This run uses the ASAP7 PDK with modified .lib files. The gates' delay, capacitance and power values were changed, so the results differ from those of the original ASAP7. The other PDK files (.lef, .gds, wire RC) are unchanged.

File: src/rtl/armleocpu_mmu_xlate_pkg.sv
// Shared constants and types for the SV32 translation front-end and its TLB.
// Metadata bit positions follow the PTE low byte layout.
package armleocpu_mmu_xlate_pkg;

  localparam int ARMLEOCPU_PAGE_METADATA_VALID_BIT_NUM   = 0;
  localparam int ARMLEOCPU_PAGE_METADATA_READ_BIT_NUM    = 1;
  localparam int ARMLEOCPU_PAGE_METADATA_WRITE_BIT_NUM   = 2;
  localparam int ARMLEOCPU_PAGE_METADATA_EXECUTE_BIT_NUM = 3;
  localparam int ARMLEOCPU_PAGE_METADATA_USER_BIT_NUM    = 4;
  localparam int ARMLEOCPU_PAGE_METADATA_GLOBAL_BIT_NUM  = 5;
  localparam int ARMLEOCPU_PAGE_METADATA_ACCESS_BIT_NUM  = 6;
  localparam int ARMLEOCPU_PAGE_METADATA_DIRTY_BIT_NUM   = 7;

  // Bare mode behaves like a valid, accessed, dirty RWX supervisor page.
  localparam logic [7:0] ARMLEOCPU_MMU_BARE_METADATA = 8'hCF;

  typedef struct packed {
    logic [19:0] vpn;
    logic [21:0] ppn;
    logic [7:0]  metadata;
  } tlb_entry_t;

  function automatic logic [21:0] bare_ppn(input logic [19:0] vpn);
    return {2'b00, vpn};
  endfunction

endpackage

File: src/rtl/armleocpu_mmu_xlate_if.sv
// Requester-side handshake bundle: translation request in, translation response out.
// master = load/store/fetch path, slave = translation front-end.
interface armleocpu_mmu_xlate_if;
  logic        req_valid;
  logic        req_ready;
  logic [19:0] req_vpn;
  logic        resp_valid;
  logic        resp_ready;
  logic [21:0] resp_ppn;
  logic [7:0]  resp_metadata;
  logic        resp_pagefault;
  logic        resp_accessfault;

  modport master (
    output req_valid, req_vpn, resp_ready,
    input  req_ready, resp_valid, resp_ppn, resp_metadata, resp_pagefault, resp_accessfault
  );

  modport slave (
    input  req_valid, req_vpn, resp_ready,
    output req_ready, resp_valid, resp_ppn, resp_metadata, resp_pagefault, resp_accessfault
  );
endinterface

File: src/rtl/armleocpu_tlb_array.sv
// Fully-associative TLB storage with parallel VPN compare, one write port and whole-array flush.
// Only the valid bits are reset; entry payload is plain storage.
module armleocpu_tlb_array
  import armleocpu_mmu_xlate_pkg::*;
#(
  parameter int ENTRIES_W = 3
) (
  input  logic                 clk,
  input  logic                 rst_n,
  input  logic                 flush_all,
  input  logic [19:0]          lookup_vpn,
  output logic                 hit,
  output logic [21:0]          hit_ppn,
  output logic [7:0]           hit_metadata,
  input  logic                 write_en,
  input  logic [ENTRIES_W-1:0] write_idx,
  input  tlb_entry_t           write_entry
);
  localparam int ENTRIES = 1 << ENTRIES_W;

  logic [ENTRIES-1:0] valid_reg;
  tlb_entry_t         entry_reg [ENTRIES];
  logic [ENTRIES-1:0] match;

  // Flush wins over a same-cycle fill; the front-end also suppresses that fill.
  always_ff @(posedge clk or negedge rst_n) begin
    if (!rst_n) begin
      valid_reg <= '0;
    end else if (flush_all) begin
      valid_reg <= '0;
    end else if (write_en) begin
      valid_reg[write_idx] <= 1'b1;
    end
  end

  always_ff @(posedge clk) begin
    if (write_en) begin
      entry_reg[write_idx] <= write_entry;
    end
  end

  generate
    for (genvar gi = 0; gi < ENTRIES; gi++) begin : g_cmp
      assign match[gi] = valid_reg[gi] && (entry_reg[gi].vpn == lookup_vpn);
    end
  endgenerate

  // Fills only follow misses, so at most one entry matches and an OR-mux suffices.
  always_comb begin
    hit          = |match;
    hit_ppn      = '0;
    hit_metadata = '0;
    for (int i = 0; i < ENTRIES; i++) begin
      hit_ppn      = hit_ppn      | ({22{match[i]}} & entry_reg[i].ppn);
      hit_metadata = hit_metadata | ({8{match[i]}}  & entry_reg[i].metadata);
    end
  end

endmodule

File: src/rtl/armleocpu_mmu_xlate.sv
// SV32 translation front-end: TLB lookup, PTW walk on miss, round-robin fill, response hold.
// Walk results are returned even when a concurrent invalidate cancels their fill.
module armleocpu_mmu_xlate
  import armleocpu_mmu_xlate_pkg::*;
#(
  parameter int TLB_ENTRIES_W = 3
) (
  input  logic                 clk,
  input  logic                 rst_n,
  armleocpu_mmu_xlate_if.slave req_if,
  input  logic                 satp_mode,
  input  logic [21:0]          satp_ppn,
  input  logic                 invalidate,
  output logic                 ptw_resolve_request,
  output logic [19:0]          ptw_virtual_address,
  output logic [21:0]          ptw_satp_ppn,
  input  logic                 ptw_resolve_done,
  input  logic                 ptw_resolve_pagefault,
  input  logic                 ptw_resolve_accessfault,
  input  logic [7:0]           ptw_resolve_metadata,
  input  logic [21:0]          ptw_resolve_physical_address
);
  typedef enum logic [2:0] {
    IDLE      = 3'd0,
    LOOKUP    = 3'd1,
    WALK_REQ  = 3'd2,
    WALK_WAIT = 3'd3,
    RESP      = 3'd4
  } state_t;

  state_t                   state_reg;
  logic [19:0]              vpn_reg;
  logic                     mode_reg;
  logic                     fill_cancel_reg;
  logic [TLB_ENTRIES_W-1:0] ptr_reg;
  logic                     req_ready_reg;
  logic                     resp_valid_reg;
  logic [21:0]              resp_ppn_reg;
  logic [7:0]               resp_metadata_reg;
  logic                     resp_pagefault_reg;
  logic                     resp_accessfault_reg;
  logic                     ptw_req_reg;

  logic        tlb_hit;
  logic [21:0] tlb_hit_ppn;
  logic [7:0]  tlb_hit_metadata;
  logic        fill_en;
  tlb_entry_t  fill_entry;

  assign req_if.req_ready        = req_ready_reg;
  assign req_if.resp_valid       = resp_valid_reg;
  assign req_if.resp_ppn         = resp_ppn_reg;
  assign req_if.resp_metadata    = resp_metadata_reg;
  assign req_if.resp_pagefault   = resp_pagefault_reg;
  assign req_if.resp_accessfault = resp_accessfault_reg;

  assign ptw_resolve_request = ptw_req_reg;
  assign ptw_virtual_address = vpn_reg;
  assign ptw_satp_ppn        = satp_ppn;

  // Faults are never cached, and an invalidate anywhere in the walk cancels the fill.
  assign fill_en = (state_reg == WALK_WAIT) && ptw_resolve_done
                && !ptw_resolve_pagefault && !ptw_resolve_accessfault
                && !fill_cancel_reg && !invalidate;

  assign fill_entry = '{vpn: vpn_reg, ppn: ptw_resolve_physical_address,
                        metadata: ptw_resolve_metadata};

  armleocpu_tlb_array #(
    .ENTRIES_W (TLB_ENTRIES_W)
  ) u_tlb (
    .clk          (clk),
    .rst_n        (rst_n),
    .flush_all    (invalidate),
    .lookup_vpn   (vpn_reg),
    .hit          (tlb_hit),
    .hit_ppn      (tlb_hit_ppn),
    .hit_metadata (tlb_hit_metadata),
    .write_en     (fill_en),
    .write_idx    (ptr_reg),
    .write_entry  (fill_entry)
  );

  always_ff @(posedge clk or negedge rst_n) begin
    if (!rst_n) begin
      state_reg            <= IDLE;
      vpn_reg              <= '0;
      mode_reg             <= 1'b0;
      fill_cancel_reg      <= 1'b0;
      ptr_reg              <= '0;
      req_ready_reg        <= 1'b0;
      resp_valid_reg       <= 1'b0;
      resp_ppn_reg         <= '0;
      resp_metadata_reg    <= '0;
      resp_pagefault_reg   <= 1'b0;
      resp_accessfault_reg <= 1'b0;
      ptw_req_reg          <= 1'b0;
    end else begin
      case (state_reg)
        IDLE: begin
          if (req_if.req_valid && req_ready_reg) begin
            vpn_reg         <= req_if.req_vpn;
            mode_reg        <= satp_mode;
            fill_cancel_reg <= 1'b0;
            req_ready_reg   <= 1'b0;
            state_reg       <= LOOKUP;
          end else begin
            req_ready_reg   <= 1'b1;
          end
        end
        LOOKUP: begin
          if (!mode_reg) begin
            resp_ppn_reg         <= bare_ppn(vpn_reg);
            resp_metadata_reg    <= ARMLEOCPU_MMU_BARE_METADATA;
            resp_pagefault_reg   <= 1'b0;
            resp_accessfault_reg <= 1'b0;
            resp_valid_reg       <= 1'b1;
            state_reg            <= RESP;
          end else if (tlb_hit && !invalidate) begin
            resp_ppn_reg         <= tlb_hit_ppn;
            resp_metadata_reg    <= tlb_hit_metadata;
            resp_pagefault_reg   <= 1'b0;
            resp_accessfault_reg <= 1'b0;
            resp_valid_reg       <= 1'b1;
            state_reg            <= RESP;
          end else begin
            ptw_req_reg <= 1'b1;
            state_reg   <= WALK_REQ;
          end
        end
        WALK_REQ: begin
          ptw_req_reg <= 1'b0;
          if (invalidate) fill_cancel_reg <= 1'b1;
          state_reg   <= WALK_WAIT;
        end
        WALK_WAIT: begin
          if (invalidate) fill_cancel_reg <= 1'b1;
          if (ptw_resolve_done) begin
            resp_ppn_reg         <= ptw_resolve_physical_address;
            resp_metadata_reg    <= ptw_resolve_metadata;
            resp_pagefault_reg   <= ptw_resolve_pagefault;
            resp_accessfault_reg <= ptw_resolve_accessfault;
            resp_valid_reg       <= 1'b1;
            state_reg            <= RESP;
            if (fill_en) ptr_reg <= ptr_reg + 1'b1;
          end
        end
        RESP: begin
          if (req_if.resp_ready) begin
            resp_valid_reg <= 1'b0;
            req_ready_reg  <= 1'b1;
            state_reg      <= IDLE;
          end
        end
        default: begin
          state_reg <= IDLE;
        end
      endcase
    end
  end

endmodule

File: src/flat_wrapper.sv
// flat-port wrapper written by rule: the top's interface ports become plain ports
module armleocpu_mmu_xlate_flat import armleocpu_mmu_xlate_pkg::*;
#(
  parameter int TLB_ENTRIES_W = 3
)
  (clk, rst_n, satp_mode, satp_ppn, invalidate, ptw_resolve_request, ptw_virtual_address, ptw_satp_ppn, ptw_resolve_done, ptw_resolve_pagefault, ptw_resolve_accessfault, ptw_resolve_metadata, ptw_resolve_physical_address, req_if_req_valid, req_if_req_vpn, req_if_resp_ready, req_if_req_ready, req_if_resp_valid, req_if_resp_ppn, req_if_resp_metadata, req_if_resp_pagefault, req_if_resp_accessfault);
  armleocpu_mmu_xlate_if req_if_i ();
  input  logic clk;
  input  logic rst_n;
  input  logic satp_mode;
  input  logic [21:0] satp_ppn;
  input  logic invalidate;
  output logic ptw_resolve_request;
  output logic [19:0] ptw_virtual_address;
  output logic [21:0] ptw_satp_ppn;
  input  logic ptw_resolve_done;
  input  logic ptw_resolve_pagefault;
  input  logic ptw_resolve_accessfault;
  input  logic [7:0] ptw_resolve_metadata;
  input  logic [21:0] ptw_resolve_physical_address;
  input wire logic [$bits(req_if_i.req_valid)-1:0] req_if_req_valid;
  input wire logic [$bits(req_if_i.req_vpn)-1:0] req_if_req_vpn;
  input wire logic [$bits(req_if_i.resp_ready)-1:0] req_if_resp_ready;
  output wire logic [$bits(req_if_i.req_ready)-1:0] req_if_req_ready;
  output wire logic [$bits(req_if_i.resp_valid)-1:0] req_if_resp_valid;
  output wire logic [$bits(req_if_i.resp_ppn)-1:0] req_if_resp_ppn;
  output wire logic [$bits(req_if_i.resp_metadata)-1:0] req_if_resp_metadata;
  output wire logic [$bits(req_if_i.resp_pagefault)-1:0] req_if_resp_pagefault;
  output wire logic [$bits(req_if_i.resp_accessfault)-1:0] req_if_resp_accessfault;
  assign req_if_i.req_valid = req_if_req_valid;
  assign req_if_i.req_vpn = req_if_req_vpn;
  assign req_if_i.resp_ready = req_if_resp_ready;
  assign req_if_req_ready = req_if_i.req_ready;
  assign req_if_resp_valid = req_if_i.resp_valid;
  assign req_if_resp_ppn = req_if_i.resp_ppn;
  assign req_if_resp_metadata = req_if_i.resp_metadata;
  assign req_if_resp_pagefault = req_if_i.resp_pagefault;
  assign req_if_resp_accessfault = req_if_i.resp_accessfault;
  armleocpu_mmu_xlate #(.TLB_ENTRIES_W(TLB_ENTRIES_W)) u_core (.clk(clk), .rst_n(rst_n), .req_if(req_if_i), .satp_mode(satp_mode), .satp_ppn(satp_ppn), .invalidate(invalidate), .ptw_resolve_request(ptw_resolve_request), .ptw_virtual_address(ptw_virtual_address), .ptw_satp_ppn(ptw_satp_ppn), .ptw_resolve_done(ptw_resolve_done), .ptw_resolve_pagefault(ptw_resolve_pagefault), .ptw_resolve_accessfault(ptw_resolve_accessfault), .ptw_resolve_metadata(ptw_resolve_metadata), .ptw_resolve_physical_address(ptw_resolve_physical_address));
endmodule
File: config.mk
export PLATFORM = asap7
export DESIGN_NAME = armleocpu_mmu_xlate_flat
export DESIGN_NICKNAME = d
export VERILOG_FILES = /design/src/rtl/armleocpu_mmu_xlate_pkg.sv /design/src/rtl/armleocpu_mmu_xlate_if.sv /design/src/rtl/armleocpu_tlb_array.sv /design/src/rtl/armleocpu_mmu_xlate.sv /design/src/flat_wrapper.sv
export SDC_FILE = /design/constraint.sdc
export NUM_CORES = 1
export LEC_CHECK = 0
export BC_NLDM_LIB_FILES = /design/modified/asap7sc7p5t_AO_RVT_FF_nldm_211120.lib /design/modified/asap7sc7p5t_INVBUF_RVT_FF_nldm_220122.lib /design/modified/asap7sc7p5t_OA_RVT_FF_nldm_211120.lib /design/modified/asap7sc7p5t_SIMPLE_RVT_FF_nldm_211120.lib /design/modified/asap7sc7p5t_SEQ_RVT_FF_nldm_220123.lib
export BUFFER_PORTS_ARGS = -buffer_cell BUFx4_ASAP7_75t_R
export CAP_MARGIN = 10
export CORE_ASPECT_RATIO = 2
export CORE_MARGIN = 2
export CORE_UTILIZATION = 67
export CORNER = BC
export CTS_BUF_LIST = BUFx8_ASAP7_75t_R
export DETAILED_ROUTE_END_ITERATION = 12
export GPL_TIMING_DRIVEN = 0
export PLACE_DENSITY = 0.95
export SLEW_MARGIN = 0
export SYNTH_ARGS = -nofsm -noshare
export SYNTH_HDL_FRONTEND = slang
export SYNTH_HIERARCHICAL = 1
export SYNTH_MINIMUM_KEEP_SIZE = 0
export SYNTH_SLANG_ARGS = --single-unit
File: constraint.sdc
# times in ps, capacitances in fF
create_clock -name clk -period 680 [get_ports clk]
set_input_delay 136 -clock clk [delete_from_list [all_inputs] [get_ports clk]]
set_output_delay 136 -clock clk [all_outputs]
set_load 2 [all_outputs]
File: asap7_excerpts/config.mk
# From asap7/config.mk (excerpt)
# The design's config.mk overrides what is set with ?=.
export DONT_USE_CELLS          = *x1p*_ASAP7* *xp*_ASAP7*
export DONT_USE_CELLS          += SDF* ICG*
export IO_PLACER_H             ?= M4
export IO_PLACER_V             ?= M5
export PLACE_DENSITY ?= 0.60
export MIN_ROUTING_LAYER       ?= M2
export MIN_CLK_ROUTING_LAYER   ?= M4
export MAX_ROUTING_LAYER       ?= M7
File: asap7_excerpts/tech.lef
# From asap7/lef/asap7_tech_1x_201209.lef (excerpt)
LAYER M2
  TYPE ROUTING ;
  DIRECTION HORIZONTAL ;
  WIDTH 0.018 ;
  PITCH 0.045 0.036 ;
END M2
LAYER M3
  TYPE ROUTING ;
  DIRECTION VERTICAL ;
  PITCH 0.036 ;
  WIDTH 0.018 ;
END M3
LAYER M4
  TYPE ROUTING ;
  DIRECTION HORIZONTAL ;
  PITCH 0.048 ;
  WIDTH 0.024 ;
END M4
LAYER M5
  TYPE ROUTING ;
  DIRECTION VERTICAL ;
  PITCH 0.048 ;
  WIDTH 0.024 ;
END M5
LAYER M6
  TYPE ROUTING ;
  DIRECTION HORIZONTAL ;
  PITCH 0.064 ;
  WIDTH 0.032 ;
END M6
LAYER M7
  TYPE ROUTING ;
  DIRECTION VERTICAL ;
  PITCH 0.064 ;
  WIDTH 0.032 ;
  TYPE ROUTING ;
  DIRECTION VERTICAL ;
END M7
# From asap7/lef/asap7sc7p5t_28_R_1x_220121a.lef (excerpt)
SITE asap7sc7p5t
  CLASS CORE ;
  SIZE 0.054 BY 0.270 ;
END asap7sc7p5t
File: asap7_excerpts/setRC.tcl
# From asap7/setRC.tcl (excerpt)
# Resistance in kohm and capacitance in fF, per um of wire. Final timing uses extracted values instead.
set_layer_rc -layer M2 -resistance 4.62311E-02 -capacitance 1.84542E-01
set_layer_rc -layer M3 -resistance 3.63251E-02 -capacitance 1.53955E-01
set_layer_rc -layer M4 -resistance 2.03083E-02 -capacitance 1.89434E-01
set_layer_rc -layer M5 -resistance 1.93005E-02 -capacitance 1.71593E-01
set_layer_rc -layer M6 -resistance 1.18619E-02 -capacitance 1.76146E-01
set_layer_rc -layer M7 -resistance 1.25311E-02 -capacitance 1.47030E-01
set_wire_rc -signal -resistance 3.23151E-02 -capacitance 1.73323E-01
set_wire_rc -clock -resistance 5.13971E-02 -capacitance 1.44549E-01
File: asap7_excerpts/modified/cells.lib
/* modified .lib (not the original values) */
/* An excerpt, not the whole library; the values are the modified ones that the flow read. It holds,
   for a selection of cell families, the type with the most instances after synthesis of run 1. It
   also covers part of the worst setup path after synthesis of run 1. Delay tables are given for
   some arcs of that path, cut to the rows and columns near its slews and loads. Of an arc's
   conditions, only those that set its delay on the path are kept. The other tables are samples, cut
   to their first index points. All files have the units and conditions of the first. Other cells,
   attributes and tables are omitted. */
/* /design/modified/asap7sc7p5t_AO_RVT_FF_nldm_211120.lib (modified) */
library (asap7sc7p5t_AO_RVT_FF_nldm_211120) {
  delay_model : table_lookup;
  capacitive_load_unit (1,ff);
  leakage_power_unit : "1pW";
  time_unit : "1ps";
  voltage_unit : "1V";
  nom_voltage : 0.77;
  lu_table_template (delay_template_7x7_x1) {
    variable_1 : input_net_transition;
    variable_2 : total_output_net_capacitance;
  }
  power_lut_template (power_template_7x7_x1) {
    variable_1 : input_transition_time;
    variable_2 : total_output_net_capacitance;
  }
  cell (AO21x1_ASAP7_75t_R) {
    area : 0.08748;
    leakage_power () {
      value : 54.13;
    }
    pin (Y) {
      direction : output;
      function : "(A1 * A2) + (B)";
      internal_power () {
        related_pin : "B";
        when : "(!A1 * !A2)";
        rise_power (power_template_7x7_x1) {
          index_1 ("5, 10, 20");
          index_2 ("0.72, 1.44, 2.88");
          values ( \
            "0.0996504, 0.104338, 0.108404", \
            "0.0948656, 0.0987232, 0.102931", \
            "0.092064, 0.0955608, 0.100005" \
          );
        }
      }
    }
    pin (A1) {
      direction : input;
      capacitance : 0.514607;
    }
    pin (A2) {
      direction : input;
      capacitance : 0.526364;
    }
    pin (B) {
      direction : input;
      capacitance : 0.526604;
    }
  }
  cell (AO32x1_ASAP7_75t_R) {
    area : 0.11664;
    pin (Y) {
      direction : output;
      function : "(A1 * A2 * A3) + (B1 * B2)";
      timing () {
        related_pin : "B1";
        timing_sense : positive_unate;
        timing_type : combinational;
        when : "(A1 * A2 * !A3 * B2)";
        cell_fall (delay_template_7x7_x1) {
          index_1 ("10, 20, 40, 80");
          index_2 ("0.72, 1.44");
          values ( \
            "23.4747, 26.1339", \
            "26.8151, 29.4713", \
            "32.9264, 35.5801", \
            "41.1351, 43.9725" \
          );
        }
      }
    }
    pin (A1) {
      direction : input;
      capacitance : 0.461424;
    }
    pin (A2) {
      direction : input;
      capacitance : 0.389882;
    }
    pin (A3) {
      direction : input;
      capacitance : 0.429482;
    }
    pin (B1) {
      direction : input;
      capacitance : 0.403304;
    }
    pin (B2) {
      direction : input;
      capacitance : 0.367764;
    }
  }
}
/* /design/modified/asap7sc7p5t_INVBUF_RVT_FF_nldm_220122.lib (modified) */
library (asap7sc7p5t_INVBUF_RVT_FF_nldm_211120) {
  lu_table_template (delay_template_7x7_x1) {
    variable_1 : input_net_transition;
    variable_2 : total_output_net_capacitance;
  }
  cell (BUFx2_ASAP7_75t_R) {
    area : 0.0729;
    leakage_power () {
      value : 42.6195;
    }
    pin (Y) {
      direction : output;
      function : "A";
    }
    pin (A) {
      direction : input;
      capacitance : 0.588583;
    }
  }
  cell (BUFx3_ASAP7_75t_R) {
    area : 0.08748;
    pin (Y) {
      direction : output;
      function : "A";
      timing () {
        related_pin : "A";
        timing_sense : positive_unate;
        timing_type : combinational;
        cell_fall (delay_template_7x7_x1) {
          index_1 ("5, 10, 20");
          index_2 ("1.44, 2.88");
          values ( \
            "9.86199, 11.1664", \
            "11.1693, 12.4746", \
            "13.6675, 14.9699" \
          );
        }
      }
    }
    pin (A) {
      direction : input;
      capacitance : 0.707383;
    }
  }
  cell (INVx1_ASAP7_75t_R) {
    area : 0.04374;
    leakage_power () {
      value : 16.3081;
    }
    pin (Y) {
      direction : output;
      function : "!A";
      timing () {
        related_pin : "A";
        timing_sense : negative_unate;
        timing_type : combinational;
        cell_fall (delay_template_7x7_x1) {
          index_1 ("10, 20");
          index_2 ("0.72, 1.44, 2.88");
          values ( \
            "5.61491, 7.53987, 10.8012", \
            "7.06933, 9.65219, 13.641" \
          );
        }
      }
    }
    pin (A) {
      direction : input;
      capacitance : 0.670042;
    }
  }
}
/* /design/modified/asap7sc7p5t_OA_RVT_FF_nldm_211120.lib (modified) */
library (asap7sc7p5t_OA_RVT_FF_nldm_211120) {
  lu_table_template (delay_template_7x7_x1) {
    variable_1 : input_net_transition;
    variable_2 : total_output_net_capacitance;
  }
  cell (OA211x2_ASAP7_75t_R) {
    area : 0.11664;
    pin (Y) {
      direction : output;
      function : "(A1 * B * C) + (A2 * B * C)";
      timing () {
        related_pin : "A2";
        timing_sense : positive_unate;
        timing_type : combinational;
        cell_fall (delay_template_7x7_x1) {
          index_1 ("5, 10, 20");
          index_2 ("2.88, 5.76, 11.52");
          values ( \
            "24.0567, 28.4206, 35.817", \
            "25.2899, 29.6595, 37.068", \
            "28.227, 32.5487, 39.9571" \
          );
        }
      }
    }
    pin (A1) {
      direction : input;
      capacitance : 0.546578;
    }
    pin (A2) {
      direction : input;
      capacitance : 0.576123;
    }
    pin (B) {
      direction : input;
      capacitance : 0.441387;
    }
    pin (C) {
      direction : input;
      capacitance : 0.451734;
    }
  }
  cell (OAI22x1_ASAP7_75t_R) {
    area : 0.1458;
    leakage_power () {
      value : 51.6335;
    }
    pin (Y) {
      direction : output;
      function : "(!A1 * !A2) + (!B1 * !B2)";
    }
    pin (A1) {
      direction : input;
      capacitance : 1.20962;
    }
    pin (A2) {
      direction : input;
      capacitance : 1.34854;
    }
    pin (B1) {
      direction : input;
      capacitance : 1.11543;
    }
    pin (B2) {
      direction : input;
      capacitance : 1.26175;
    }
  }
}
/* /design/modified/asap7sc7p5t_SIMPLE_RVT_FF_nldm_211120.lib (modified) */
library (asap7sc7p5t_SIMPLE_RVT_FF_nldm_250407) {
  lu_table_template (delay_template_7x7) {
    variable_1 : input_net_transition;
    variable_2 : total_output_net_capacitance;
  }
  power_lut_template (power_template_7x7) {
    variable_1 : input_transition_time;
    variable_2 : total_output_net_capacitance;
  }
  cell (AND2x2_ASAP7_75t_R) {
    area : 0.08748;
    cell_leakage_power : 66.7143;
    leakage_power () {
      value : 66.7143;
    }
    pin (Y) {
      direction : output;
      function : "(A * B)";
    }
    pin (A) {
      direction : input;
      capacitance : 0.424145;
    }
    pin (B) {
      direction : input;
      capacitance : 0.432758;
    }
  }
  cell (AND4x1_ASAP7_75t_R) {
    area : 0.10206;
    pin (Y) {
      direction : output;
      function : "(A * B * C * D)";
      timing () {
        related_pin : "B";
        timing_sense : positive_unate;
        timing_type : combinational;
        cell_fall (delay_template_7x7) {
          index_1 ("10, 20");
          index_2 ("0.72, 1.44, 2.88");
          values ( \
            "11.269, 12.9858, 16.1143", \
            "13.6914, 15.454, 18.6146" \
          );
        }
      }
    }
    pin (A) {
      direction : input;
      capacitance : 0.493193;
    }
    pin (B) {
      direction : input;
      capacitance : 0.460394;
    }
    pin (C) {
      direction : input;
      capacitance : 0.459083;
    }
    pin (D) {
      direction : input;
      capacitance : 0.472542;
    }
  }
  cell (NAND2x1_ASAP7_75t_R) {
    area : 0.08748;
    cell_leakage_power : 27.7487;
    leakage_power () {
      value : 27.7487;
    }
    pin (Y) {
      direction : output;
      function : "(!A) + (!B)";
    }
    pin (A) {
      direction : input;
      capacitance : 0.820025;
    }
    pin (B) {
      direction : input;
      capacitance : 0.821218;
    }
  }
  cell (NAND3x1_ASAP7_75t_R) {
    area : 0.16038;
    pin (Y) {
      direction : output;
      function : "(!A) + (!B) + (!C)";
      timing () {
        related_pin : "C";
        timing_sense : negative_unate;
        timing_type : combinational;
        cell_rise (delay_template_7x7) {
          index_1 ("5, 10");
          index_2 ("0.72, 1.44, 2.88");
          values ( \
            "8.70632, 10.3442, 13.5224", \
            "10.0017, 11.6468, 14.8433" \
          );
        }
      }
    }
    pin (A) {
      direction : input;
      capacitance : 1.07972;
    }
    pin (B) {
      direction : input;
      capacitance : 1.05029;
    }
    pin (C) {
      direction : input;
      capacitance : 1.01339;
    }
  }
  cell (NOR2x1_ASAP7_75t_R) {
    area : 0.08748;
    cell_leakage_power : 37.6158;
    leakage_power () {
      value : 37.6158;
    }
    pin (Y) {
      direction : output;
      function : "(!A * !B)";
      timing () {
        related_pin : "B";
        timing_sense : negative_unate;
        timing_type : combinational;
        cell_fall (delay_template_7x7) {
          index_1 ("10, 20, 40");
          index_2 ("0.72, 1.44, 2.88");
          values ( \
            "8.01593, 10.2517, 14.2145", \
            "9.95563, 12.9119, 17.6396", \
            "12.5613, 16.4041, 22.6084" \
          );
        }
      }
      internal_power () {
        related_pin : "B";
        rise_power (power_template_7x7) {
          index_1 ("5, 10");
          index_2 ("0.72, 1.44, 2.88");
          values ( \
            "0.588605, 0.602207, 0.613148", \
            "0.573481, 0.584762, 0.599628" \
          );
        }
      }
    }
    pin (A) {
      direction : input;
      capacitance : 1.05676;
    }
    pin (B) {
      direction : input;
      capacitance : 1.07106;
    }
  }
  cell (OR2x2_ASAP7_75t_R) {
    area : 0.08748;
    cell_leakage_power : 82.2352;
    leakage_power () {
      value : 82.2352;
    }
    pin (Y) {
      direction : output;
      function : "(A) + (B)";
    }
    pin (A) {
      direction : input;
      capacitance : 0.568378;
    }
    pin (B) {
      direction : input;
      capacitance : 0.566322;
    }
  }
  cell (OR3x2_ASAP7_75t_R) {
    area : 0.10206;
    pin (Y) {
      direction : output;
      function : "(A) + (B) + (C)";
      timing () {
        related_pin : "B";
        timing_sense : positive_unate;
        timing_type : combinational;
        cell_fall (delay_template_7x7) {
          index_1 ("5, 10, 20, 40");
          index_2 ("2.88, 5.76");
          values ( \
            "31.9238, 37.5364", \
            "33.1834, 38.8023", \
            "35.8453, 41.4675", \
            "40.8715, 46.5603" \
          );
        }
      }
    }
    pin (A) {
      direction : input;
      capacitance : 0.648025;
    }
    pin (B) {
      direction : input;
      capacitance : 0.607003;
    }
    pin (C) {
      direction : input;
      capacitance : 0.636974;
    }
  }
  cell (TIEHIx1_ASAP7_75t_R) {
    area : 0.04374;
    cell_leakage_power : 0.536205;
    leakage_power () {
      value : 0.536205;
    }
    pin (H) {
      direction : output;
      function : "1";
    }
  }
  cell (XNOR2x2_ASAP7_75t_R) {
    area : 0.16038;
    cell_leakage_power : 71.0079;
    leakage_power () {
      value : 71.0079;
    }
    pin (Y) {
      direction : output;
      function : "(A * B) + (!A * !B)";
      timing () {
        related_pin : "A";
        timing_sense : non_unate;
        timing_type : combinational;
        cell_rise (delay_template_7x7) {
          index_1 ("5, 10");
          index_2 ("1.44, 2.88, 5.76");
          values ( \
            "18.6618, 20.7024, 24.3662", \
            "19.7016, 21.7472, 25.4072" \
          );
        }
      }
    }
    pin (A) {
      direction : input;
      capacitance : 0.757568;
    }
    pin (B) {
      direction : input;
      capacitance : 0.710038;
    }
  }
}
/* /design/modified/asap7sc7p5t_SEQ_RVT_FF_nldm_220123.lib (modified) */
library (asap7sc7p5t_SEQ_RVT_FF_nldm_220123) {
  lu_table_template (delay_template_7x7) {
    variable_1 : input_net_transition;
    variable_2 : total_output_net_capacitance;
  }
  power_lut_template (passive_power_template_7x1) {
    variable_1 : input_transition_time;
  }
  cell (DFFASRHQNx1_ASAP7_75t_R) {
    area : 0.37908;
    pin (QN) {
      direction : output;
      function : "IQN";
      timing () {
        related_pin : "CLK";
        timing_sense : non_unate;
        timing_type : rising_edge;
        cell_fall (delay_template_7x7) {
          index_1 ("5, 10");
          index_2 ("0.72, 1.44, 2.88, 5.76");
          values ( \
            "31.4093, 34.779, 40.2107, 48.4953", \
            "32.727, 36.101, 41.5333, 49.8154" \
          );
        }
      }
    }
    pin (CLK) {
      direction : input;
      capacitance : 0.357238;
    }
    pin (D) {
      direction : input;
      capacitance : 0.442635;
    }
    pin (RESETN) {
      direction : input;
      capacitance : 0.570065;
    }
    pin (SETN) {
      direction : input;
      capacitance : 0.826767;
    }
    ff (IQN,IQNN) {
      clear : "!SETN";
      clocked_on : "CLK";
      next_state : "!D";
      preset : "!RESETN";
    }
  }
  cell (DFFHQNx1_ASAP7_75t_R) {
    area : 0.2916;
    leakage_power () {
      value : 76.856;
    }
    pin (QN) {
      direction : output;
      function : "IQN";
    }
    pin (CLK) {
      direction : input;
      capacitance : 0.370627;
      internal_power () {
        when : "(!D * !QN)";
        fall_power (passive_power_template_7x1) {
          index_1 ("5, 10, 20");
          values ( \
            "0.737237, 0.731286, 0.72599" \
          );
        }
      }
    }
    pin (D) {
      direction : input;
      capacitance : 0.441158;
    }
    ff (IQN,IQNN) {
      clocked_on : "CLK";
      next_state : "!D";
    }
  }
}
# results with the modified .lib
The excerpt's cells in the synthesized netlist of run 1
Cells by type: AO21x1 (count 416, area 36.392 um2); DFFHQNx1 (count 400, area 116.640 um2); NOR2x1 (count 355, area 31.055 um2); INVx1 (count 168, area 7.348 um2); BUFx2 (count 150, area 10.935 um2); OAI22x1 (count 105, area 15.309 um2); XNOR2x2 (count 79, area 12.670 um2); DFFASRHQNx1 (count 71, area 26.915 um2); AND2x2 (count 67, area 5.861 um2); NAND2x1 (count 62, area 5.424 um2); AO32x1 (count 58, area 6.765 um2); OR2x2 (count 37, area 3.237 um2); BUFx3 (count 15, area 1.312 um2); AND4x1 (count 6, area 0.612 um2); OA211x2 (count 3, area 0.350 um2); TIEHIx1 (count 2, area 0.087 um2); NAND3x1 (count 1, area 0.160 um2); OR3x2 (count 1, area 0.102 um2); types not in the excerpt (23) (count 247, area 31.274 um2); total (count 2243, area 312.449 um2).

Slew, load and delay along the worst setup path after synthesis of run 1
No wires, ideal clock.

Kind: reg-to-reg. Launch clock arrival: 0.0 ps.

Arcs: DFFASRHQNx1 (timing arc CLK->QN, edges rise->fall, slew at the input 0.0 ps, output load 1.46 fF, cell delay 33.5 ps); INVx1 (timing arc A->Y, edges fall->rise, slew at the input 16.5 ps, output load 9.06 fF, cell delay 29.5 ps); BUFx3 (timing arc A->Y, edges rise->rise, slew at the input 52.9 ps, output load 7.81 fF, cell delay 22.3 ps); NOR2x1 (timing arc B->Y, edges rise->fall, slew at the input 15.9 ps, output load 0.52 fF, cell delay 8.4 ps); OR5x1 (timing arc C->Y, edges fall->fall, slew at the input 11.8 ps, output load 0.65 fF, cell delay 36.5 ps); OR4x1 (timing arc A->Y, edges fall->fall, slew at the input 13.0 ps, output load 0.62 fF, cell delay 27.6 ps); OR4x2 (timing arc D->Y, edges fall->fall, slew at the input 11.2 ps, output load 5.18 fF, cell delay 47.7 ps); BUFx6f (timing arc A->Y, edges fall->fall, slew at the input 26.0 ps, output load 10.49 fF, cell delay 17.6 ps); AND4x1 (timing arc B->Y, edges fall->fall, slew at the input 10.4 ps, output load 0.98 fF, cell delay 12.0 ps); NAND3x1 (timing arc C->Y, edges fall->rise, slew at the input 6.9 ps, output load 0.67 fF, cell delay 9.1 ps); INVx1 (timing arc A->Y, edges rise->fall, slew at the input 11.3 ps, output load 0.58 fF, cell delay 5.4 ps); OA211x2 (timing arc A2->Y, edges fall->fall, slew at the input 5.9 ps, output load 2.98 fF, cell delay 24.4 ps); OR3x2 (timing arc B->Y, edges fall->fall, slew at the input 14.5 ps, output load 4.88 fF, cell delay 38.3 ps); AO32x1 (timing arc B1->Y, edges fall->fall, slew at the input 22.4 ps, output load 0.71 fF, cell delay 27.5 ps); BUFx3 (timing arc A->Y, edges fall->fall, slew at the input 9.4 ps, output load 0.44 fF, cell delay 10.1 ps).

Arrival: 349.9 ps. Data required time: 676.1 ps. Setup slack: 326.2 ps.

# results with the modified .lib
==> qor.yml, run 1 <==
route:
  vias: 22100
  first_pass_iters: 4
  drt_wl_total_um: 7940
  wl_m3_um: 4390
  wl_m4_um: 834
  wire_per_inst_um: 2.90
  ant_nets: 0
  drc: 0
  vias_per_cell: 8.05
  routed.top_layer: "M7"
  wirelength_m2_um: 2250
  initialDrtViolationCount: 530
timing:
  finalMaxSlewViolations: 0
  setup_viol: 0
  layout_min_cycle_time_ps: 430
  finClkSkew_ps: 3.49
  max-slew-margin-rel: 0.596
  max_freq_mhz: 2320
  fin_crit_sh: 0.633
  finalHoldViolCount: 0
  worst_pin_slew_ps: 129
  tns_ps: 0
  rsz0062_at_grt: "false"
logic_synthesis:
  netlist_instances: 2243
  ys_ff_latch: 471
  yosysUniqueCellTypes: 41
  synth_area_per_cell_um2: 0.139
  ys_async_sr_fraction: 0.151
  yosysWarnings: 34
  netlist_area_um2: 312
  synth_seq_area_share: 0.459
  synth_flop_cell: "DFFHQNx1"
worst_setup_path:
  worstSetupPathType: "reg -> reg"
  crit_slowest_cell: "OR4x1"
  cp_num_buf_inv: 5
  cp-start-kind: "register"
  cp-end-kind: "register"
  critPathTopFamily: "simple AND/OR/NAND/NOR gates"
  worstPathCellList: "INVx1 > BUFx3 > XNOR2x1 > OR4x1 > OR5x1 > OR4x1 > BUFx3 > AND4x1 > NAND3x1 > INVx1 > OA211x2 > OR3x2 > BUFx6f > AOI22x1"
  arrival_ps: 468
  cp_max_fo: 12
  max_stage_delay_ps: 48
  worstPathRequired_ps: 718
clock_network:
  ctsHoldBuffers: 0
  cts_max_level: 2
  clockBufferDepth: 3
  cts_buffers: 39
  cts_num_sinks: 471
  cts_setup_buffers: 0
  tritoncts: "done"
  clk_pin_slew_ps: 10
  insertion_delay_ps: 51
  cts-root-buf: "BUFx8"
  cts-resized-gates: 0
floorplanning:
  dieHeight_um: 34.5
  dieArea_um2: 666
  start_util: 0.681
  num_io_pins: 158
  num_rows: 112
  die_x_um: 19.3
  design.core.area_um2: 459
layout:
  largest_register_ffs: 400
  nets: 2569
  utilization: 0.750
  antennaDiodeCount: 0
  syn2layout_area_growth_pct: 10.2
  final_common_cell: "AO21x1"
  drive_gt1_frac: 0.250
  layout_common_cells: "AO21x1, DFFHQNx1, NOR2x1"
global_route:
  grt_pass1_vias: 20900
  grt_use_total: 0.139
  grt_pass1_wl_um: 11700
  overflow: 0
  grt_max_degree: 72
place:
  gp_congestion: 0.649
  hpwl_um: 5990
  io_buffers: 135
worst_hold_path:
  holdCritPathClass: "reg -> reg"
power:
  powerDensity_nw_per_um2: 9050
  ir_drop_v: 0.00323
  p_leak_nw: 131
job:
  cap_violations: 0
run_status:
  run_status: "completed"
per-layer routing:
metal	up-vias	track usage
M7	-	0
M1	7949	-
M2	11900	0.253
M5	2	0.0523
M6	2	0
M3	1884	0.331
M4	363	0.0303
logic make-up (layout without fill, tap and decap cells):
| logic type | Yosys count | count (layout) | share of synthesized area |
|---|---|---|---|
| AOI/OAI and AO/OA | 678 | 678 | 0.228 |
| xor gates and xnor gates | 108 | 108 | 0.0568 |
| buffers and inverters | 361 | 565 | 0.0746 |
| DFF | 471 | 471 | 0.459 |
| other | 2 | 71 | 0.000280 |
| and+or+nand+nor | 623 | 623 | 0.181 |
layout make-up:
cell class | count | area [um^2]
inverter | 169 | 7.45
multi-input combinational | 1409 | 145
fill | 2019 | 115
clock inverter | 27 | 1.21
sequential | 471 | 144
buffer | 192 | 15.9
clock buffer | 42 | 7.35
tap | 224 | 6.53
tie | 71 | 3.11
timing repair buffer | 135 | 13.8
cell usage after synthesis (all sizes together) (6+ instances only):
cell,n,area [um^2]
AND2,67,5.86
AND3,9,0.787
AND4,6,0.612
AO21,416,36.4
AO22,30,4.08
AO221,7,1.04
AO32,58,6.77
AOI21,9,1.05
AOI22,20,2.92
BUF,192,15.9
DFFASRHQN,71,26.9
DFFHQN,400,117
INV,169,7.45
NAND2,62,5.42
NOR2,355,31.1
OA21,24,2.45
OAI22,105,15.3
OR2,37,3.24
OR3,7,0.627
OR4,66,7.19
OR5,12,1.40
XNOR2,108,17.7
worst register-to-register path, stage delays in order (launching register included):
cell and delay, ps:
DFFASRHQNx1 38, INVx1 35, BUFx3 35, XNOR2x1 21, OR4x1 31, OR5x1 32, OR4x1 48, BUFx3 26
AND4x1 22, NAND3x1 16, INVx1 9, OA211x2 26, OR3x2 43, BUFx6f 20, AOI22x1 15
per-stage QoR:
stage	instance area (um^2)	setup WS [ps]	hold slack [ps]	total power, W	std cells
CTS	344	257	33.7	0.00309	2740
finish	344	250	33.7	0.00311	2740
detailed placement	336	263	33.4	0.00257	2671
global route	344	245	34.7	0.00317	2740
global placement	336	263	33.1	0.00255	2671
floorplan	315	326	31.9	0.00226	2312
final timing paths:
kind	startpoint	endpoint	slack (ps)	depth (start not counted)
max	u_core/ptw_virtual_address[7]	u_core/req_if.resp_ppn[16]	250	14
min	u_core/req_if.resp_ppn[10]	u_core/req_if.resp_ppn[10]	34	1
max reg2reg	u_core/ptw_virtual_address[7]	u_core/req_if.resp_ppn[16]	250	14
min reg2reg	u_core/req_if.resp_ppn[10]	u_core/req_if.resp_ppn[10]	34	1
max in group asynchronous	rst_n	u_core/u_tlb/valid_reg[4]	543	1
min in group asynchronous	rst_n	u_core/ptw_virtual_address[4]	94	1
power breakdown:
group / internal, W / switching [W]
registers: 0.00130 / 0.000115
logic: 0.000532 / 0.000617
clock network: 0.000263 / 0.000285
total: 0.00210 / 0.00102
No activity file was read; power rests on OpenSTA's default activity.
==> inputs of run 2 (changes only) <==
Settings changed: ABC_AREA from default to 1, CORE_UTILIZATION 67 to 57, PLACE_DENSITY 0.95 to 0.92.
Clock period 680 ps to 382 ps, I/O delays scaled along.
# results with the modified .lib
==> qor.yml, run 2 <==
worst_setup_path:
  worst_path_most_repeated_cell: "NAND2x1"
  crit_slowest_cell: "DFFASRHQNx1"
  worstPathRequired_ps: 423  # -295 ps
  max_stage_delay_ps: 46  # -2 ps
  critPathTopFamily: "simple AND/OR/NAND/NOR gates"
  r2r-start: "u_core/ptw_virtual_address[16]"
  cp-end-kind: "register"
  crit_start: "u_core/ptw_virtual_address[16]"
  cp-start-kind: "register"
  cp_max_fo: 10  # -2
  worstPathCellList: "INVx1 > BUFx12f > INVx6 > NAND2x2 > NAND2x2 > INVx2 > NAND2x1 > NOR2x1 > NAND2x2 > NOR2x2 > BUFx6f > NAND2x1 > NAND2x1 > NOR2x1 > NAND2x2 > NAND2x1 > AOI21x1 > NAND2x2 > BUFx3 > NAND2x1 > NAND2x1"
  arrival_ps: 391  # -77 ps
  worstSetupPathType: "reg -> reg"
  cp_num_buf_inv: 6  # +1
logic_synthesis:
  ys_top_cells_by_area: "DFFHQNx1, NAND2x1, NAND3x1"
  netlist_area_um2: 405  # +30%
  yosysWarnings: 34  # unchanged
  synth.most_common_cell: "NAND2x1"
  synth_flop_cell: "DFFHQNx1"
  synth_commonest_cells: "NAND2x1, INVx1, DFFHQNx1"
  yosysUniqueCellTypes: 37  # -9.8%
  ys_async_sr_fraction: 0.151  # unchanged
  synth_seq_area_share: 0.354  # -0.105
  netlist_instances: 3163  # +41%
  yosys.area.top_type: "DFFHQNx1"
  netlist.area_leader.share: 0.288  # -0.0854
  synth_area_per_cell_um2: 0.128  # -8.0%
  ys_ff_latch: 471  # unchanged
timing:
  fin_hold_ws_ps: 21.5  # -12.2 ps
  fin_crit_sh: 0.918  # +0.285
  finalHoldViolCount: 0  # unchanged
  setup_viol: 0  # unchanged
  finalMaxSlewViolations: 0  # unchanged
  max-slew-margin-rel: 0.434  # -0.162
  layout_min_cycle_time_ps: 351  # -79.8 ps
  rsz0062_at_grt: "false"
  tns_ps: 0  # unchanged
  finClkSkew_ps: 5.17  # +1.68 ps
  max_freq_mhz: 2850  # +23%
  worst_pin_slew_ps: 181  # +51.7 ps
clock_network:
  cts-root-buf: "BUFx8"
  clk_pin_slew_ps: 10  # about the same
  cts_setup_buffers: 0  # unchanged
  cts_buffers: 41  # +5.1%
  ctsHoldBuffers: 0  # unchanged
  cts_num_sinks: 471  # unchanged
  cts_max_level: 2  # unchanged
  cts-resized-gates: 0  # unchanged
  insertion_delay_ps: 54  # +3 ps
  clockBufferDepth: 3  # unchanged
  tritoncts: "done"
route:
  initialDrtViolationCount: 378  # -29%
  wire_per_inst_um: 2.66  # -8.4%
  drc: 0  # unchanged
  first_pass_iters: 5  # +1
  ant_nets: 0  # unchanged
  vias: 26300  # +19%
  vias_per_cell: 7.06  # -12%
  drt_wl_total_um: 9880  # +24%
run_status:
  run_status: "completed"
global_route:
  grt_pass1_vias: 25100  # +20%
  grt_pass1_wl_um: 14400  # +23%
  grt_max_degree: 72  # unchanged
  overflow: 0  # unchanged
  grt_use_total: 0.122  # -0.0175
floorplanning:
  dieHeight_um: 41.7  # +21%
  num_io_pins: 158  # unchanged
  num_rows: 139  # +24%
  start_util: 0.575  # -0.106
  die_x_um: 22.9  # +19%
  design.core.area_um2: 705  # +54%
  dieArea_um2: 953  # +43%
place:
  hpwl_um: 7720  # +29%
  dp_cells: 3645  # +36%
  place_area_um2: 430  # +28%
  io_buffers: 135  # unchanged
  gp_congestion: 0.659  # +1.5%
power:
  p_comb_frac: 0.428  # +0.059
  clockPowerShare: 0.176  # about the same
  p_leak_nw: 146  # +12%
  pwr-share-seq: 0.396  # -0.059
  ir_drop_v: 0.00522  # +62%
  p_total_w: 0.00614  # +97%
  p_sw_w: 0.00243  # +140%
  netSwitchingFraction: 0.396  # +0.0701
  p_int_w: 0.00371  # +77%
  powerDensity_nw_per_um2: 14000  # +54%
layout:
  antennaDiodeCount: 0  # unchanged
  seqCellArea_um2: 144  # unchanged
  fin_cells: 3721  # +36%
  layout_common_cells: "NAND2x1, INVx1, DFFHQNx1"
  final_cell_area_um2: 440  # +28%
  syn2layout_area_growth_pct: 8.57
  final_common_cell: "NAND2x1"
  nFillCells: 3368  # +67%
  nets: 3491  # +36%
  largest_register_ffs: 400  # unchanged
  multi_input_area_um2: 220  # +51%
  drive_gt1_frac: 0.292  # +0.0426
job:
  cap_violations: 0  # unchanged
worst_hold_path:
  holdCritPathClass: "in -> async"
-- run 2: cell types whose count changed after synthesis, moves of 39 or more --
cell | previous run | this run
AND2x2 | 67 | 1
AO21x1 | 416 | 106
AO32x1 | 58 | 0
INVx1 | 168 | 456
NAND2x1 | 62 | 781
NAND2x2 | 0 | 113
NAND3x1 | 1 | 294
NOR2x1 | 355 | 153
NOR2x2 | 0 | 69
OA21x2 | 24 | 345
OAI22x1 | 105 | 32
XNOR2x2 | 79 | 5
XOR2x2 | 0 | 39
-- run 2: through the flow --
| stage | util | worst slack, ps |
|---|---|---|
| global route | 0.624 | 17.9 |
| detailed placement | 0.610 | 40.2 |
| finish | 0.624 | 31.4 |
| CTS | 0.624 | 33.9 |
| floorplan | - | 115 |
| global placement | 0.610 | 41.9 |
-- run 2: worst paths after layout --
kind                                                   to  slack [ps]  cells past startpoint
setup / recovery                u_core/req_if.resp_ppn[2]          31                     21
hold / removal                  u_core/u_tlb/valid_reg[3]          22                      1
setup reg to reg                u_core/req_if.resp_ppn[2]          31                     21
hold reg to reg                    u_core/fill_cancel_reg          38                      1
max in group asynchronous  u_core/req_if.resp_metadata[6]         298                      1
min in group clk                   u_core/fill_cancel_reg          38                      1
-- run 2: power groups by stage --
| stage | Combinational (W) | Clock, W | Sequential (W) |
|---|---|---|---|
| 5_1_grt | 0.00272 | 0.00112 | 0.00244 |
| 3_5_place_dp | 0.00261 | 0 | 0.00248 |
| 2_1_floorplan | 0.00200 | 0 | 0.00245 |
| 3_3_place_gp | 0.00258 | 0 | 0.00248 |
| 4_1_cts | 0.00261 | 0.00107 | 0.00243 |
| 6_report | 0.00263 | 0.00108 | 0.00243 |
-- run 2: final cells by class --
type	count	share of cell area
plain buffers	201	0.0435
clock buffers	47	0.0187
tie cells	71	0.00706
clock inverters	29	0.00365
flip-flops and latches	471	0.326
multi-input cells	2003	0.500
well taps	278	0.0184
inverters	486	0.0508
repair buffers	135	0.0313
-- run 2: cell families (layout without fill, tap and decap cells) --
kind of cell	count (synthesis)	count (layout)	share of synthesized area
xor gates and xnor gates	60	60	0.0243
buffers and inverters	687	898	0.102
other	2	71	0.000216
and+or+nand+nor	1428	1428	0.388
DFF	471	471	0.354
AOI/OAI and AO/OA	515	515	0.131
-- run 2: per-layer routing --
| layer | track usage | routed length, um |
|---|---|---|
| M2 | 0.217 | 2900 |
| M3 | 0.287 | 5440 |
| M4 | 0.0251 | 843 |
| M5 | 0.0556 | 693 |
| M6 | 0 | 0 |
| M7 | 0 | 0 |
==> inputs of run 3 (changes only) <==
Settings changed: CAP_MARGIN 10 to default, GPL_TIMING_DRIVEN 0 to default.
# results with the modified .lib
==> qor.yml, run 3 (synthesis gave the netlist of run 2 again) <==
run_status:
  run_status: "completed"
worst_hold_path:
  holdCritPathClass: "in -> async"
route:
  initialDrtViolationCount: 416  # +10%
  wl_m3_um: 4980  # -8.5%
  wirelength_m2_um: 2810  # -3.3%
  wire_per_inst_um: 2.55  # -3.9%
  wl_m4_um: 898  # +6.5%
  drt_wl_total_um: 9090  # -8.0%
  drc: 0  # unchanged
  ant_nets: 0  # unchanged
  vias_per_cell: 7.19  # +1.9%
  first_pass_iters: 5  # unchanged
  vias: 25600  # -2.3%
global_route:
  grt_pass1_wl_um: 13500  # -6.1%
  grt_use_total: 0.112  # -0.00977
  overflow: 0  # unchanged
  grt_pass1_vias: 23800  # -5.5%
  grt_max_degree: 72  # unchanged
layout:
  final_cell_area_um2: 426  # -3.2%
  utilization: 0.604  # -0.0201
  nFillCells: 3153  # -6.4%
  layout_common_cells: "NAND2x1, INVx1, DFFHQNx1"
  antennaDiodeCount: 0  # unchanged
  final_common_cell: "NAND2x1"
  largest_register_ffs: 400  # unchanged
  nets: 3336  # -4.4%
  drive_gt1_frac: 0.260  # -0.0327
  syn2layout_area_growth_pct: 5.07
worst_setup_path:
  worst_path_most_repeated_cell: "NAND2x1"
  cp-start-kind: "register"
  max_stage_delay_ps: 51  # +4 ps
  critPathTopFamily: "simple AND/OR/NAND/NOR gates"
  cp_num_buf_inv: 2  # -4
  crit_slowest_cell: "INVx1"
  cp-end-kind: "register"
  arrival_ps: 392  # about the same
  cp_max_fo: 30  # +20
  worstSetupPathType: "reg -> reg"
  worstPathRequired_ps: 428  # +6 ps
  worstPathCellList: "INVx1 > XOR2x1 > NAND3x1 > NOR2x1 > NAND2x2 > NOR2x2 > BUFx3 > NAND3x1 > NAND2x2 > NOR2x2 > NAND2x2 > OA21x2 > NAND2x1 > NAND2x1 > NAND2x1 > NAND2x1"
clock_network:
  cts_setup_buffers: 0  # unchanged
  clk_pin_slew_ps: 9  # about the same
  clockBufferDepth: 3  # unchanged
  cts_num_sinks: 471  # unchanged
  cts-resized-gates: 0  # unchanged
  tritoncts: "done"
  cts_max_level: 2  # unchanged
  ctsHoldBuffers: 0  # unchanged
  cts_buffers: 41  # unchanged
  insertion_delay_ps: 53  # about the same
  cts-root-buf: "BUFx8"
timing:
  fin_crit_sh: 0.905  # -0.0132
  setup_viol: 0  # unchanged
  max_freq_mhz: 2890  # +1.5%
  finClkSkew_ps: 4.82  # -0.342 ps
  rsz0062_at_grt: "false"
  tns_ps: 0  # unchanged
  finalHoldViolCount: 0  # unchanged
  layout_min_cycle_time_ps: 346  # -5.03 ps
  worst_pin_slew_ps: 197  # +16.5 ps
  max-slew-margin-rel: 0.383  # -0.0514
  finalMaxSlewViolations: 0  # unchanged
power:
  ir_drop_v: 0.00791  # +51%
  powerDensity_nw_per_um2: 14100  # +0.70%
  p_leak_nw: 139  # -4.6%
  p_total_w: 0.00598  # -2.5%
place:
  place_area_um2: 416  # -3.2%
  io_buffers: 113  # -16%
  gp_congestion: 0.626  # -5.0%
  hpwl_um: 6400  # -17%
floorplanning:
  num_rows: 139  # unchanged
  dieArea_um2: 953  # unchanged
  dieHeight_um: 41.7  # unchanged
  num_io_pins: 158  # unchanged
  design.core.area_um2: 705  # unchanged
  start_util: 0.575  # unchanged
  die_x_um: 22.9  # unchanged
job:
  cap_violations: 0  # unchanged
==> run 3: cell count changes in the layout (fill, tap and decap cells not counted), sizes merged <==
cell	delta
INV	-1
BUF	-155
==> run 3: final timing paths <==
check                      depth (start not counted)  slack (ps)                             end                     startpoint
setup / recovery                                  16          36      u_core/req_if.resp_ppn[14]  u_core/ptw_virtual_address[8]
hold / removal                                     1          28   u_core/ptw_virtual_address[1]                          rst_n
setup reg to reg                                  16          36      u_core/req_if.resp_ppn[14]  u_core/ptw_virtual_address[8]
hold reg to reg                                    1          37          u_core/fill_cancel_reg         u_core/fill_cancel_reg
max in group asynchronous                          1         290  u_core/req_if.resp_metadata[1]                          rst_n
min in group clk                                   1          37          u_core/fill_cancel_reg         u_core/fill_cancel_reg
==> run 3: area by class of cell <==
| type | count | area (um^2) | area share |
|---|---|---|---|
| multi-input combinational | 2003 | 220 | 0.517 |
| tap | 278 | 8.11 | 0.0190 |
| timing repair buffer | 181 | 18.9 | 0.0443 |
| inverter | 486 | 22.5 | 0.0527 |
| clock buffer | 47 | 8.22 | 0.0193 |
| tie | 71 | 3.11 | 0.00729 |
| sequential | 471 | 144 | 0.337 |
| clock inverter | 28 | 1.36 | 0.00318 |
==> run 3: power breakdown <==
group / leakage (nW) / total [W] / internal [W] / switching (W)
logic: 106 / 0.00251 / 0.000837 / 0.00167
registers: 29.5 / 0.00242 / 0.00224 / 0.000175
clock network: 3.81 / 0.00106 / 0.000524 / 0.000533
total: 139 / 0.00598 / 0.00361 / 0.00238
==> run 3: layer usage <==
metal	share of wire	vias up	GRT usage
M2	0.31	13900	0.218
M7	0.00066	-	0.000752
M4	0.099	283	0.0218
M3	0.55	1682	0.262
M1	-	9774	-
M5	0.044	4	0.0342
M6	0	2	0.0000634
==> run 3: per-stage QoR <==
step,hold slack [ps],instances,setup slack [ps]
after global placement,35.3,3490,51.8
after detailed placement,36.0,3490,48.4
after CTS,29.5,3565,45.5
after global routing,25.2,3565,31.7
after floorplan,33.7,3232,115
final,27.5,3565,36.5
